`src/rtl/shift_pkg.sv`:
```
// shift_pkg: op encodings, FSM states and the shared shift function for shift_unit_iter.
package shift_pkg;

    localparam logic [1:0] SH_SLL = 2'b00;
    localparam logic [1:0] SH_SRL = 2'b01;
    localparam logic [1:0] SH_SRA = 2'b10;
    localparam logic [1:0] SH_ROR = 2'b11;

    typedef enum logic [1:0] {IDLE, BUSY, DONE} state_t;

    // Shifts the low xlen bits of d by n (n < xlen); upper result bits are zero.
    function automatic logic [63:0] shift_fn(input logic [63:0] d, input logic [6:0] n,
                                             input logic [1:0] op, input int xlen);
        logic [63:0] m, dm, sx;
        logic signed [63:0] sra;
        m   = (xlen >= 64) ? '1 : (64'd1 << xlen) - 64'd1;
        dm  = d & m;
        sx  = |(dm & (64'd1 << (xlen - 1))) ? dm | ~m : dm;
        sra = $signed(sx) >>> n;
        return m & (op == SH_SLL ? dm << n :
                    op == SH_SRL ? dm >> n :
                    op == SH_SRA ? sra :
                    (dm >> n) | (dm << (7'(xlen) - n)));
    endfunction

endpackage

```
`src/rtl/shift_step.sv`:
```
// shift_step: combinational shift of data by min(k, STEP) for the given op.
module shift_step
    import shift_pkg::*;
#(
    parameter int XLEN = 32,
    parameter int STEP = 4
) (
    input  logic [XLEN-1:0]         data,
    input  logic [$clog2(XLEN):0]   k,
    input  logic [1:0]              op,
    output logic [XLEN-1:0]         res,
    output logic [$clog2(XLEN):0]   used
);
    localparam int KW = $clog2(XLEN) + 1;

    assign used = (k > KW'(STEP)) ? KW'(STEP) : k;
    assign res  = XLEN'(shift_fn(64'(data), 7'(used), op, XLEN));

endmodule

```
`src/rtl/shift_unit_iter.sv`:
```
// shift_unit_iter: multi-cycle SLL/SRL/SRA/ROR shifter with valid/ready handshakes and flush.
// Define SHIFT_FAST_PATH_EN to compute the full shift at accept (always 1-cycle latency).
module shift_unit_iter
    import shift_pkg::*;
#(
    parameter int XLEN = 32,
    parameter int STEP = 4
) (
    input  logic             clk,
    input  logic             rst_n,
    input  logic             in_valid,
    output logic             in_ready,
    input  logic [XLEN-1:0]  in1,
    input  logic [XLEN-1:0]  in2,
    input  logic [1:0]       sel,
    output logic             out_valid,
    input  logic             out_ready,
    output logic [XLEN-1:0]  out,
    input  logic             flush
);
    localparam int SHW = $clog2(XLEN);

    state_t          state;
    logic [XLEN-1:0] data;
    logic [1:0]      op;
    logic [SHW-1:0]  rem;
    logic [XLEN-1:0] sd, res;
    logic [SHW:0]    sk, used;
    logic [1:0]      so;
    logic            unused_in2;

    assign unused_in2 = ^in2[XLEN-1:SHW];
    assign out        = data;

`ifdef SHIFT_FAST_PATH_EN
    localparam int SST = XLEN;
    // In IDLE the shifter sees the incoming request so the result is ready at accept.
    assign sd = (state == IDLE) ? in1 : data;
    assign sk = (state == IDLE) ? {1'b0, in2[SHW-1:0]} : {1'b0, rem};
    assign so = (state == IDLE) ? sel : op;
`else
    localparam int SST = STEP;
    assign sd = data;
    assign sk = {1'b0, rem};
    assign so = op;
`endif

    shift_step #(.XLEN(XLEN), .STEP(SST)) u_step (
        .data (sd),
        .k    (sk),
        .op   (so),
        .res  (res),
        .used (used)
    );

    always_ff @(posedge clk or negedge rst_n) begin
        if (!rst_n) begin
            state     <= IDLE;
            data      <= '0;
            op        <= SH_SLL;
            rem       <= '0;
            in_ready  <= 1'b1;
            out_valid <= 1'b0;
        end else if (flush) begin
            state     <= IDLE;
            rem       <= '0;
            in_ready  <= 1'b1;
            out_valid <= 1'b0;
        end else if (state == IDLE) begin
            if (in_valid) begin
                op        <= sel;
                in_ready  <= 1'b0;
`ifdef SHIFT_FAST_PATH_EN
                data      <= res;
                state     <= DONE;
                out_valid <= 1'b1;
`else
                data      <= in1;
                rem       <= in2[SHW-1:0];
                state     <= (in2[SHW-1:0] != '0) ? BUSY : DONE;
                out_valid <= (in2[SHW-1:0] == '0);
`endif
            end
        end else if (state == BUSY) begin
            data <= res;
            rem  <= rem - used[SHW-1:0];
            if (rem == used[SHW-1:0]) begin
                state     <= DONE;
                out_valid <= 1'b1;
            end
        end else if (out_ready) begin
            state     <= IDLE;
            in_ready  <= 1'b1;
            out_valid <= 1'b0;
        end
    end

endmodule

```
`config.mk`:
```
export PLATFORM = asap7
export DESIGN_NAME = shift_unit_iter
export DESIGN_NICKNAME = d
export VERILOG_FILES = /design/src/rtl/shift_pkg.sv /design/src/rtl/shift_step.sv /design/src/rtl/shift_unit_iter.sv
export SDC_FILE = /design/constraint.sdc
export NUM_CORES = 1
export LEC_CHECK = 0
export BUFFER_PORTS_ARGS = -buffer_cell BUFx2_ASAP7_75t_R
export CORE_ASPECT_RATIO = 1.1
export CORE_UTILIZATION = 59
export CORNER = WC
export DETAILED_ROUTE_END_ITERATION = 6
export GPL_TIMING_DRIVEN = 0
export PLACE_DENSITY = 0.93
export SLEW_MARGIN = 20
export SYNTH_ARGS = -nofsm -noshare
export SYNTH_HDL_FRONTEND = slang
export SYNTH_SLANG_ARGS = --single-unit
```
`constraint.sdc`:
```
# times in ps, capacitances in fF
create_clock -name clk -period 710 [get_ports clk]
set_input_delay 71 -clock clk [delete_from_list [all_inputs] [get_ports clk]]
set_output_delay 71 -clock clk [all_outputs]
set_load 10 [all_outputs]
```
`asap7_excerpts/config.mk`:
```
# From asap7/config.mk (excerpt)
# A value set with ?= is a default, which the design's own settings replace.
export DONT_USE_CELLS          = *x1p*_ASAP7* *xp*_ASAP7*
export DONT_USE_CELLS          += SDF* ICG*
export IO_PLACER_H             ?= M4
export IO_PLACER_V             ?= M5
export MIN_ROUTING_LAYER       ?= M2
export MIN_CLK_ROUTING_LAYER   ?= M4
export MAX_ROUTING_LAYER       ?= M7
```
`asap7_excerpts/tech.lef`:
```
# From asap7/lef/asap7_tech_1x_201209.lef (excerpt)
LAYER M2
  TYPE ROUTING ;
  DIRECTION HORIZONTAL ;
  WIDTH 0.018 ;
  PITCH 0.045 0.036 ;
END M2
LAYER M3
  TYPE ROUTING ;
  DIRECTION VERTICAL ;
  PITCH 0.036 ;
  WIDTH 0.018 ;
END M3
LAYER M4
  TYPE ROUTING ;
  DIRECTION HORIZONTAL ;
  PITCH 0.048 ;
  WIDTH 0.024 ;
END M4
LAYER M5
  TYPE ROUTING ;
  DIRECTION VERTICAL ;
  PITCH 0.048 ;
  WIDTH 0.024 ;
END M5
LAYER M6
  TYPE ROUTING ;
  DIRECTION HORIZONTAL ;
  PITCH 0.064 ;
  WIDTH 0.032 ;
END M6
LAYER M7
  TYPE ROUTING ;
  DIRECTION VERTICAL ;
  PITCH 0.064 ;
  WIDTH 0.032 ;
  TYPE ROUTING ;
  DIRECTION VERTICAL ;
END M7
# From asap7/lef/asap7sc7p5t_28_R_1x_220121a.lef (excerpt)
SITE asap7sc7p5t
  CLASS CORE ;
  SIZE 0.054 BY 0.270 ;
END asap7sc7p5t
```
`asap7_excerpts/setRC.tcl`:
```
# From asap7/setRC.tcl (excerpt)
# kohm/um and fF/um, for estimates until the routed wires are extracted.
set_layer_rc -layer M2 -resistance 4.62311E-02 -capacitance 1.84542E-01
set_layer_rc -layer M3 -resistance 3.63251E-02 -capacitance 1.53955E-01
set_layer_rc -layer M4 -resistance 2.03083E-02 -capacitance 1.89434E-01
set_layer_rc -layer M5 -resistance 1.93005E-02 -capacitance 1.71593E-01
set_layer_rc -layer M6 -resistance 1.18619E-02 -capacitance 1.76146E-01
set_layer_rc -layer M7 -resistance 1.25311E-02 -capacitance 1.47030E-01
set_wire_rc -signal -resistance 3.23151E-02 -capacitance 1.73323E-01
set_wire_rc -clock -resistance 5.13971E-02 -capacitance 1.44549E-01
```
`asap7_excerpts/cells.lib`:
```
/* An excerpt, not the whole library; the values are those that the flow read. It holds, for a
   selection of cell families, the type with the most instances after synthesis. Some cells of the
   worst setup path after layout are included. Delay tables are given for some arcs of that path.
   Where several tables fit an arc's edges, the slowest sets its delay; tables that set no delay on
   this path are left out. The other tables are samples, cut to their first index points. All files
   have the units and conditions of the first. Other cells, attributes and tables are omitted. */
/* asap7/lib/NLDM/asap7sc7p5t_AO_RVT_SS_nldm_211120.lib.gz */
library (asap7sc7p5t_AO_RVT_SS_nldm_211120) {
  delay_model : table_lookup;
  capacitive_load_unit (1,ff);
  leakage_power_unit : "1pW";
  time_unit : "1ps";
  voltage_unit : "1V";
  input_threshold_pct_fall : 50;
  input_threshold_pct_rise : 50;
  nom_temperature : 100;
  nom_voltage : 0.63;
  output_threshold_pct_fall : 50;
  output_threshold_pct_rise : 50;
  slew_lower_threshold_pct_fall : 10;
  slew_lower_threshold_pct_rise : 10;
  slew_upper_threshold_pct_fall : 90;
  slew_upper_threshold_pct_rise : 90;
  operating_conditions (PVT_0P63V_100C) {
    process : 1;
    temperature : 100;
    voltage : 0.63;
  }
  lu_table_template (delay_template_7x7_x1) {
    variable_1 : input_net_transition;
    variable_2 : total_output_net_capacitance;
  }
  power_lut_template (power_template_7x7_x1) {
    variable_1 : input_transition_time;
    variable_2 : total_output_net_capacitance;
  }
  cell (AO21x1_ASAP7_75t_R) {
    area : 0.08748;
    leakage_power () {
      value : 1595.57;
    }
    pin (Y) {
      direction : output;
      function : "(A1 * A2) + (B)";
      internal_power () {
        related_pin : "B";
        when : "(!A1 * !A2)";
        rise_power (power_template_7x7_x1) {
          index_1 ("5, 10, 20");
          index_2 ("0.72, 1.44, 2.88");
          values ( \
            "0.0825674, 0.085276, 0.087346", \
            "0.0801757, 0.0829891, 0.0852547", \
            "0.0757783, 0.0782676, 0.0810863" \
          );
        }
      }
    }
    pin (A1) {
      direction : input;
      capacitance : 0.514506;
    }
    pin (A2) {
      direction : input;
      capacitance : 0.528252;
    }
    pin (B) {
      direction : input;
      capacitance : 0.529141;
    }
  }
  cell (AOI211x1_ASAP7_75t_R) {
    area : 0.17496;
    pin (Y) {
      direction : output;
      function : "(!A1 * !B * !C) + (!A2 * !B * !C)";
      timing () {
        related_pin : "B";
        timing_sense : negative_unate;
        timing_type : combinational;
        when : "(!A1 * A2 * !C)";
        cell_fall (delay_template_7x7_x1) {
          index_1 ("5, 10, 20, 40, 80, 160, 320");
          index_2 ("0.72, 1.44, 2.88, 5.76, 11.52, 23.04, 46.08");
          values ( \
            "10.9944, 14.5645, 21.6258, 35.6775, 63.5785, 119.233, 230.519", \
            "12.824, 16.4376, 23.4913, 37.5721, 65.4399, 121.032, 232.321", \
            "16.5387, 20.1726, 27.2926, 41.1416, 69.2778, 124.856, 235.978", \
            "22.6223, 27.4032, 34.9997, 49.0345, 76.8372, 132.306, 243.378", \
            "31.2695, 37.7163, 48.2939, 64.6342, 92.4876, 147.659, 258.157", \
            "43.4259, 52.4157, 67.1162, 89.456, 123.36, 179.266, 289.557", \
            "61.2213, 73.3005, 93.5157, 124.035, 171.409, 241.045, 352.756" \
          );
        }
      }
    }
    pin (A1) {
      direction : input;
      capacitance : 0.760731;
    }
    pin (A2) {
      direction : input;
      capacitance : 0.842862;
    }
    pin (B) {
      direction : input;
      capacitance : 0.820116;
    }
    pin (C) {
      direction : input;
      capacitance : 0.904409;
    }
  }
}
/* asap7/lib/NLDM/asap7sc7p5t_INVBUF_RVT_SS_nldm_220122.lib.gz */
library (asap7sc7p5t_INVBUF_RVT_SS_nldm_211120) {
  lu_table_template (delay_template_7x7_x1) {
    variable_1 : input_net_transition;
    variable_2 : total_output_net_capacitance;
  }
  cell (BUFx2_ASAP7_75t_R) {
    area : 0.0729;
    leakage_power () {
      value : 1885.9;
    }
    pin (Y) {
      direction : output;
      function : "A";
    }
    pin (A) {
      direction : input;
      capacitance : 0.5065;
    }
  }
  cell (BUFx3_ASAP7_75t_R) {
    area : 0.08748;
    pin (Y) {
      direction : output;
      function : "A";
      timing () {
        related_pin : "A";
        timing_sense : positive_unate;
        timing_type : combinational;
        cell_rise (delay_template_7x7_x1) {
          index_1 ("5, 10, 20, 40, 80, 160, 320");
          index_2 ("1.44, 2.88, 5.76, 11.52, 23.04, 46.08, 92.16");
          values ( \
            "21.6123, 25.3873, 32.0785, 44.7256, 69.5331, 118.873, 217.384", \
            "23.3848, 27.1437, 33.8478, 46.5008, 71.3093, 120.657, 219.173", \
            "27.1431, 30.8771, 37.5719, 50.2205, 75.0318, 124.384, 222.905", \
            "33.8486, 37.6256, 44.2903, 56.9299, 81.7746, 131.14, 229.669", \
            "43.5504, 47.4832, 54.324, 67.0602, 91.8163, 141.166, 239.709", \
            "57.0291, 61.3566, 68.4197, 81.1013, 105.991, 155.123, 253.688", \
            "75.1665, 80.082, 87.7301, 100.672, 125.284, 174.562, 273.628" \
          );
        }
      }
    }
    pin (A) {
      direction : input;
      capacitance : 0.587707;
    }
  }
}
/* asap7/lib/NLDM/asap7sc7p5t_OA_RVT_SS_nldm_211120.lib.gz */
library (asap7sc7p5t_OA_RVT_SS_nldm_211120) {
  power_lut_template (power_template_7x7_x1) {
    variable_1 : input_transition_time;
    variable_2 : total_output_net_capacitance;
  }
  cell (OA21x2_ASAP7_75t_R) {
    area : 0.10206;
    leakage_power () {
      value : 2495.68;
    }
    pin (Y) {
      direction : output;
      function : "(A1 * B) + (A2 * B)";
      internal_power () {
        related_pin : "B";
        when : "(!A1 * A2)";
        rise_power (power_template_7x7_x1) {
          index_1 ("5, 10, 20");
          index_2 ("1.44, 2.88");
          values ( \
            "0.137654, 0.143701", \
            "0.135728, 0.141562", \
            "0.132475, 0.137758" \
          );
        }
      }
    }
    pin (A1) {
      direction : input;
      capacitance : 0.513005;
    }
    pin (A2) {
      direction : input;
      capacitance : 0.542924;
    }
    pin (B) {
      direction : input;
      capacitance : 0.531608;
    }
  }
}
/* asap7/lib/NLDM/asap7sc7p5t_SIMPLE_RVT_SS_nldm_211120.lib.gz */
library (asap7sc7p5t_SIMPLE_RVT_SS_nldm_211120) {
  lu_table_template (delay_template_7x7_x1) {
    variable_1 : input_net_transition;
    variable_2 : total_output_net_capacitance;
  }
  cell (AND3x1_ASAP7_75t_R) {
    area : 0.08748;
    pin (Y) {
      direction : output;
      function : "(A * B * C)";
      timing () {
        related_pin : "B";
        timing_sense : positive_unate;
        timing_type : combinational;
        cell_rise (delay_template_7x7_x1) {
          index_1 ("5, 10, 20, 40, 80, 160, 320");
          index_2 ("0.72, 1.44, 2.88, 5.76, 11.52, 23.04, 46.08");
          values ( \
            "33.6569, 39.564, 49.8215, 68.7837, 105.788, 179.452, 326.543", \
            "34.9345, 40.8306, 51.0762, 70.0418, 107.052, 180.686, 327.81", \
            "37.3614, 43.2361, 53.491, 72.458, 109.476, 183.121, 330.244", \
            "42.0792, 47.922, 58.1606, 77.1528, 114.174, 187.835, 334.959", \
            "49.7232, 55.8127, 66.2877, 85.4191, 122.484, 196.174, 343.306", \
            "61.1258, 67.4347, 78.0918, 97.4716, 134.817, 208.641, 355.692", \
            "77.8002, 84.6738, 95.8631, 115.464, 152.936, 227.205, 374.672" \
          );
        }
      }
    }
    pin (A) {
      direction : input;
      capacitance : 0.548668;
    }
    pin (B) {
      direction : input;
      capacitance : 0.511133;
    }
    pin (C) {
      direction : input;
      capacitance : 0.510343;
    }
  }
  cell (OR3x1_ASAP7_75t_R) {
    area : 0.08748;
    leakage_power () {
      value : 1201.74;
    }
    pin (Y) {
      direction : output;
      function : "(A) + (B) + (C)";
    }
    pin (A) {
      direction : input;
      capacitance : 0.549179;
    }
    pin (B) {
      direction : input;
      capacitance : 0.510903;
    }
    pin (C) {
      direction : input;
      capacitance : 0.511424;
    }
  }
}
```
# Word level (Yosys, flattened, before mapping)
# Index checks and enable logic that the tools add are counted.
# totals
input_bits	71
n_memories	0
latchBits	0
word_cells	66
regBits	43
mem_bits_ro	0
mem_bits_rw	0
# classes
div_mod_pow	0
n_bitwise	2
n_mux	30
eq_ne	8
n_mul	0
n_reduce_logical	13
n_addsub	2
order_cmp	1
shift	4
# op_table
cell	count
32-bit 2-to-1 mux	6
64-bit 2-to-1 mux	1
64-bit by 5-bit >>> shifter with 32-bit output	1
32-bit OR	1
32-bit by 5-bit << shifter with 32-bit output	1
32-bit by 7-bit << shifter with 32-bit output	1
32-bit by 5-bit >> shifter with 32-bit output	1
5-bit 2-to-1 mux	5
2-bit 2-to-1 mux	7
3-bit AND reduction	4
1-bit 2-to-1 mux	11
6-bit by 6-bit subtractor with 7-bit output (first input constant)	1
3-bit inequality test (second input constant)	2
3-bit nonzero test	2
5-bit equality test	1
5-bit by 3-bit > comparator with 1-bit output (second input constant)	1
5-bit zero test	1
5-bit nonzero test	1
5-bit subtractor	1
2-bit by 1-bit equality test with 1-bit output (second input constant)	2
2-bit zero test	2
4-bit by 3-bit inequality test with 1-bit output (second input constant)	1
4-bit nonzero test	1
2-bit equality test (second input constant)	1
4 further kinds	4

# Depth between registers and ports, before layout
# depth
word_depth	10
ltp_mapped	10
depth_no_buf	6

# Hierarchy
# From an unflattened synthesis, not the netlist that was laid out.
# hier_totals
cells_unflattened	710
hier_area_um2	78.251
# by_module_without_submodules
mod	cells_per_inst	area_per_inst_um2	instances
shift_step	411	39.570	1
shift_unit_iter	299	38.681	1

# Worst setup path after synthesis
# No wires, ideal clock.
# synth_path
path_kind	register to register
startpoint	register rem[4]
endpoint	register data[1] (netlist: out[1])
setup_ps	38.6
slack_ps	238.4
required_time_ps	671.4
stages_incl_launch_ff	9
t_arrival_ps	433.0
path_cell_list	DFFASRHQNx1 NAND3x1 BUFx3 BUFx3 BUFx3 NAND2x1 OA211x2 OA211x2 AOI21x1
# synth_via
elab_chain_cells	10
word_cells_on_any_way	13
classes_between	1 x add/sub; 1 x order compare; 4 x shift; 6 x mux; 1 x bitwise
# synth_lines
item	line	text
start, declared	shift_unit_iter.sv:26	logic [SHW-1:0] rem;
start signal, assigned	shift_unit_iter.sv:79	rem <= in2[SHW-1:0];
start signal, assigned	shift_unit_iter.sv:86	rem <= rem - used[SHW-1:0];
5-bit by 3-bit > comparator with 1-bit output	shift_step.sv:16	assign used = (k > KW'(STEP)) ? KW'(STEP) : k;
5-bit 2-to-1 mux (*)	shift_step.sv:16	
6-bit by 6-bit subtractor with 7-bit output	shift_pkg.sv:23	(dm >> n) | (dm << (7'(xlen) - n)));
32-bit by 7-bit << shifter with 32-bit output	shift_pkg.sv:23	
32-bit OR	shift_pkg.sv:23	
32-bit 2-to-1 mux	shift_pkg.sv:22	op == SH_SRA ? sra :
32-bit 2-to-1 mux	shift_pkg.sv:21	op == SH_SRL ? dm >> n :
32-bit 2-to-1 mux (*)	shift_pkg.sv:20	return m & (op == SH_SLL ? dm << n :
32-bit 2-to-1 mux (*)	shift_unit_iter.sv:84	end else if (state == BUSY) begin
32-bit 2-to-1 mux (*)	shift_unit_iter.sv:69	end else if (state == IDLE) begin
end signal, assigned	shift_unit_iter.sv:78	data <= in1;
end signal, assigned	shift_unit_iter.sv:85	data <= res;
end, declared	shift_unit_iter.sv:24	logic [XLEN-1:0] data;
# Mark *: on every way between the ends. The rest lies on a longest branch, timed or not. The select of a mux whose other input is x is not followed.
# A chain may end at the register's enable or synchronous reset.

# Worst setup path after layout
# layout_path
startpoint	register rem[4]
endpoint	register data[8] (netlist: out[8])
# The elaborated chain is that of the path after synthesis.

# Cells and area after synthesis, for the excerpt's cell types
# synth_cell_usage
lib_cell	count	total_area_um2
AO21x1	83	7.261
OR3x1	52	4.549
OA21x2	49	5.001
BUFx2	46	3.353
AND3x1	42	3.674
BUFx3	16	1.400
AOI211x1	4	0.700
types not in the excerpt (36)	354	49.966
total	646	75.903

# Cell delays on the worst setup path of the routed design
# Extracted parasitics: loads include the wires, and delays are computed at the effective capacitance, not at the whole load.
# layout_path_start
path_kind	register to register
launch_clk_at_ps	83.7
# layout_arcs
lib_cell	pins	edge_in_out	wire_delay_in_ps	in_slew_ps	fanout	output_load_fF	arc_delay_ps	out_arrival_ps
DFFASRHQNx1	CLK to QN	rise to fall	0.0	37.1	6	4.82	129.0	212.7
NAND3x1	C to Y	fall to rise	0.4	82.3	2	1.22	50.3	263.3
BUFx3	A to Y	rise to rise	0.1	50.7	10	8.79	52.9	316.3
BUFx3	A to Y	rise to rise	1.8	50.6	10	7.54	50.2	368.2
BUFx3	A to Y	rise to rise	0.4	44.2	10	10.80	55.4	424.0
BUFx2	A to Y	rise to rise	1.8	60.6	10	9.62	69.0	494.7
AND3x1	B to Y	rise to rise	1.0	77.1	1	0.89	50.6	546.3
AOI211x1	B to Y	rise to fall	0.1	23.7	1	1.42	21.3	567.7
AOI22x1	B2 to Y	fall to rise	0.2	48.3	1	0.72	26.9	594.8
# layout_capture
t_arrival_ps	594.9
required_time_ps	767.2
slack_ps	172.3

==> flow_metrics.tcl <==
set metrics [dict create \
    cts_resized 0 \
    path_cells "NAND3x1 -> BUFx3 -> BUFx3 -> BUFx3 -> BUFx2 -> AND3x1 -> AOI211x1 -> AOI22x1" \
    worstPathArrival_ps 595 \
    hold_viol 0 \
    cpPeakStageDelay_ps 129 \
    remaining_drc_errors 0 \
    worst_slew_pin_slew_ps 195.9 \
    maxCapViolations 0 \
    grt.total_usage 0.1657 \
    place_ws_ps 189.8 \
    crit_buf_inv 4 \
    ioPinCount 105 \
    drt_wl_total_um 2497 \
    final_util 0.6957 \
    clockBufferDepth 2 \
    whs_ps 2.379 \
    critPathRequiredTime_ps 767 \
    setup_ws_ps 172.3 \
    ys_async_sr_fraction 1.000 \
    area_growth_pct 14.35 \
    ir_drop_mv 5.770 \
    post-route-period-util 0.7573 \
    critPathTopFamily "buffers and inverters" \
    first_iter_violations 329 \
    cts_sinks 42 \
    skew_ps 6.173 \
    netlist_instances 646 \
    die_area_um2 178.1 \
    final_antenna_net_count 0 \
    grt_pass1_wl_um 3724 \
    synth-seq-cells 42 \
    leakage_nw 906.6 \
    gp_congestion 0.6959 \
    overflow 0 \
    synth_comb_area_leader "compound AO/OA/AOI/OAI gates" \
    initial_core_util 0.6084 \
    final_area_um2 86.79 \
    netlist_area_um2 75.90 \
    vias_per_cell 9.090 \
    h-tree-depth 2 \
    routed-via-count 7799 \
    ys_seq_area_frac 0.2098 \
    min_period_ps 537.7 \
    numCtsBuffers 5 \
    avgRoutedWirePerCell_um 2.910 \
    finalPower_mw 0.8618 \
    synthFlopType "DFFASRHQNx1" \
    synth_cell_type_count 43 \
    setup_viol 0 \
    finalSetupTns_ps 0 \
    drive_gt1_frac 0.4041 \
    yosysWarnings 1 \
    syn_area_per_cell_um2 0.1175 \
    final_cells 858 \
    cpMostUsedCell "BUFx3" \
    synth-simple-area-share 0.2480 \
    rsz0062_at_grt "false" \
    clk_pin_slew_ps 37 \
    fp.coreArea_um2 124.8 \
    slew_viol_final 0 \
    path_class "reg -> reg" \
    die_x_um 12.81 \
    grt_pass1_vias 6912 \
    dp_cells 850 \
    synth_xor_area_frac 0 \
    drt-pass1-iter-count 6 \
    synth_compound_area_frac 0.4260 \
    clk_latency_ps 87 \
    critPathCaptureType "register" \
    critPathSlowestCell "DFFASRHQNx1" \
    cts_tree "built" \
    power_density_mw_per_mm2 9929 \
    antenna_cells 0 \
    final_nets 842 \
    root_buffer "BUFx4" \
    dpl_cell_area_um2 85.83 \
    port-buffer-count 77 \
    dp_hpwl_um 1812 \
    worstPathMaxFanout 10 \
    hold_class "in -> reg" \
    cts_hold_buffers 0 \
    start_kind "register" \
    grt_max_degree 43 \
    max_freq_mhz 1860 \
    synth_fa_ha_area_frac 0 \
    slew_headroom 0.3879 \
    num_rows 43 \
    status "finished, final reports clean" \
    cts_setup_buffers 0 \
    die_h_um 13.90 \
]
-- final timing paths --
kind	startpoint	endpoint	cells past startpoint	slack (ps)
min in group asynchronous	rst_n	out[13]$_DFFE_PN0P_	1	11
worst max register to register	rem[4]$_DFFE_PN0P_	out[8]$_DFFE_PN0P_	8	172
max in group asynchronous	rst_n	in_ready$_DFFE_PN1P_	1	602
worst max-delay path	rem[4]$_DFFE_PN0P_	out[8]$_DFFE_PN0P_	8	172
worst min register to register	out[3]$_DFFE_PN0P_	out[3]$_DFFE_PN0P_	1	107
worst min-delay path	flush	state[1]$_DFFE_PN0P_	2	2
-- area by class of cell --
cell class | instances | area (µm²)
inverter | 48 | 2.129
clock buffer | 8 | 0.9623
buffer | 72 | 6.648
fill | 658 | 37.97
tie | 42 | 1.837
timing repair buffer | 77 | 5.628
sequential | 42 | 15.92
multi-input combinational | 483 | 51.16
tap | 86 | 2.508
-- worst reg2reg max path, delay by kind of cell (launching register included) --
family          cells  stage delay, ps
compound gates      2              48
buf+inv             4             231
flops               1             129
simple gates        2             102
-- cells in the final DEF, fill, tap and decap left out, types with 6 or more instances in the layout --
master and count:
BUFx3 17, OA211x2 38, AND2x2 17, OR2x2 14, BUFx2 123, AOI22x1 15, OR4x1 6, AO32x1 9
INVx1 46, AO21x1 83, OA21x2 49, AND3x1 42, OA22x2 9, OAI21x1 15, TIEHIx1 42, OAI22x1 7
AOI21x1 16, NOR2x1 13, AO221x1 14, NAND2x1 38, AND4x1 6, OR3x1 52, DFFASRHQNx1 42
-- cell families (layout without fill, tap and decap cells) --
group / after synthesis / count (layout)
other: 1 / 42
AOI/OAI and AO/OA: 281 / 281
DFF: 42 / 42
buffers and inverters: 120 / 205
and+or+nand+nor: 202 / 202
-- flip-flops by register name, indices dropped and copies added (netlist names) --
signal	flops
op	2
in_ready	1
rem	5
out	32
state	2
-- cells in the mapped netlist, drive strengths merged (2+ instances only) --
cell,count,share of area
OAI21,15,0.023
OAI22,7,0.013
NOR2,13,0.015
AO21,83,0.096
OA222,5,0.012
OR3,52,0.060
OR4,6,0.0081
BUF,72,0.088
AO22,5,0.0088
NAND2,41,0.050
NOR3,3,0.0063
AO222,4,0.0092
OA22,9,0.017
OA21,49,0.066
AO32,9,0.014
AOI211,4,0.0092
OA33,4,0.0077
AND3,46,0.058
AO31,2,0.0061
OA211,38,0.058
AND4,6,0.0081
AO221,14,0.027
DFFASRHQN,42,0.21
AND2,19,0.023
AOI21,16,0.025
OR2,14,0.016
INV,48,0.028
AOI22,15,0.029
-- per-layer routing --
layer / routed length [µm] / GRT usage / up-vias
M6: 5 / 0 / 0
M7: 0 / 0 / -
M3: 1151 / 0.3285 / 1097
M4: 516 / 0.07028 / 194
M2: 660 / 0.3474 / 3900
M1: - / - / 2602
M5: 163 / 0.06575 / 6
-- where the power goes --
part           leakage (nW)  internal [mW]  switching [mW]
sequential              106         0.0928          0.0373
combinational           784          0.290           0.402
clock                  16.7         0.0193          0.0190
total                   907          0.403           0.458
No activity file was read; power rests on OpenSTA's default activity.
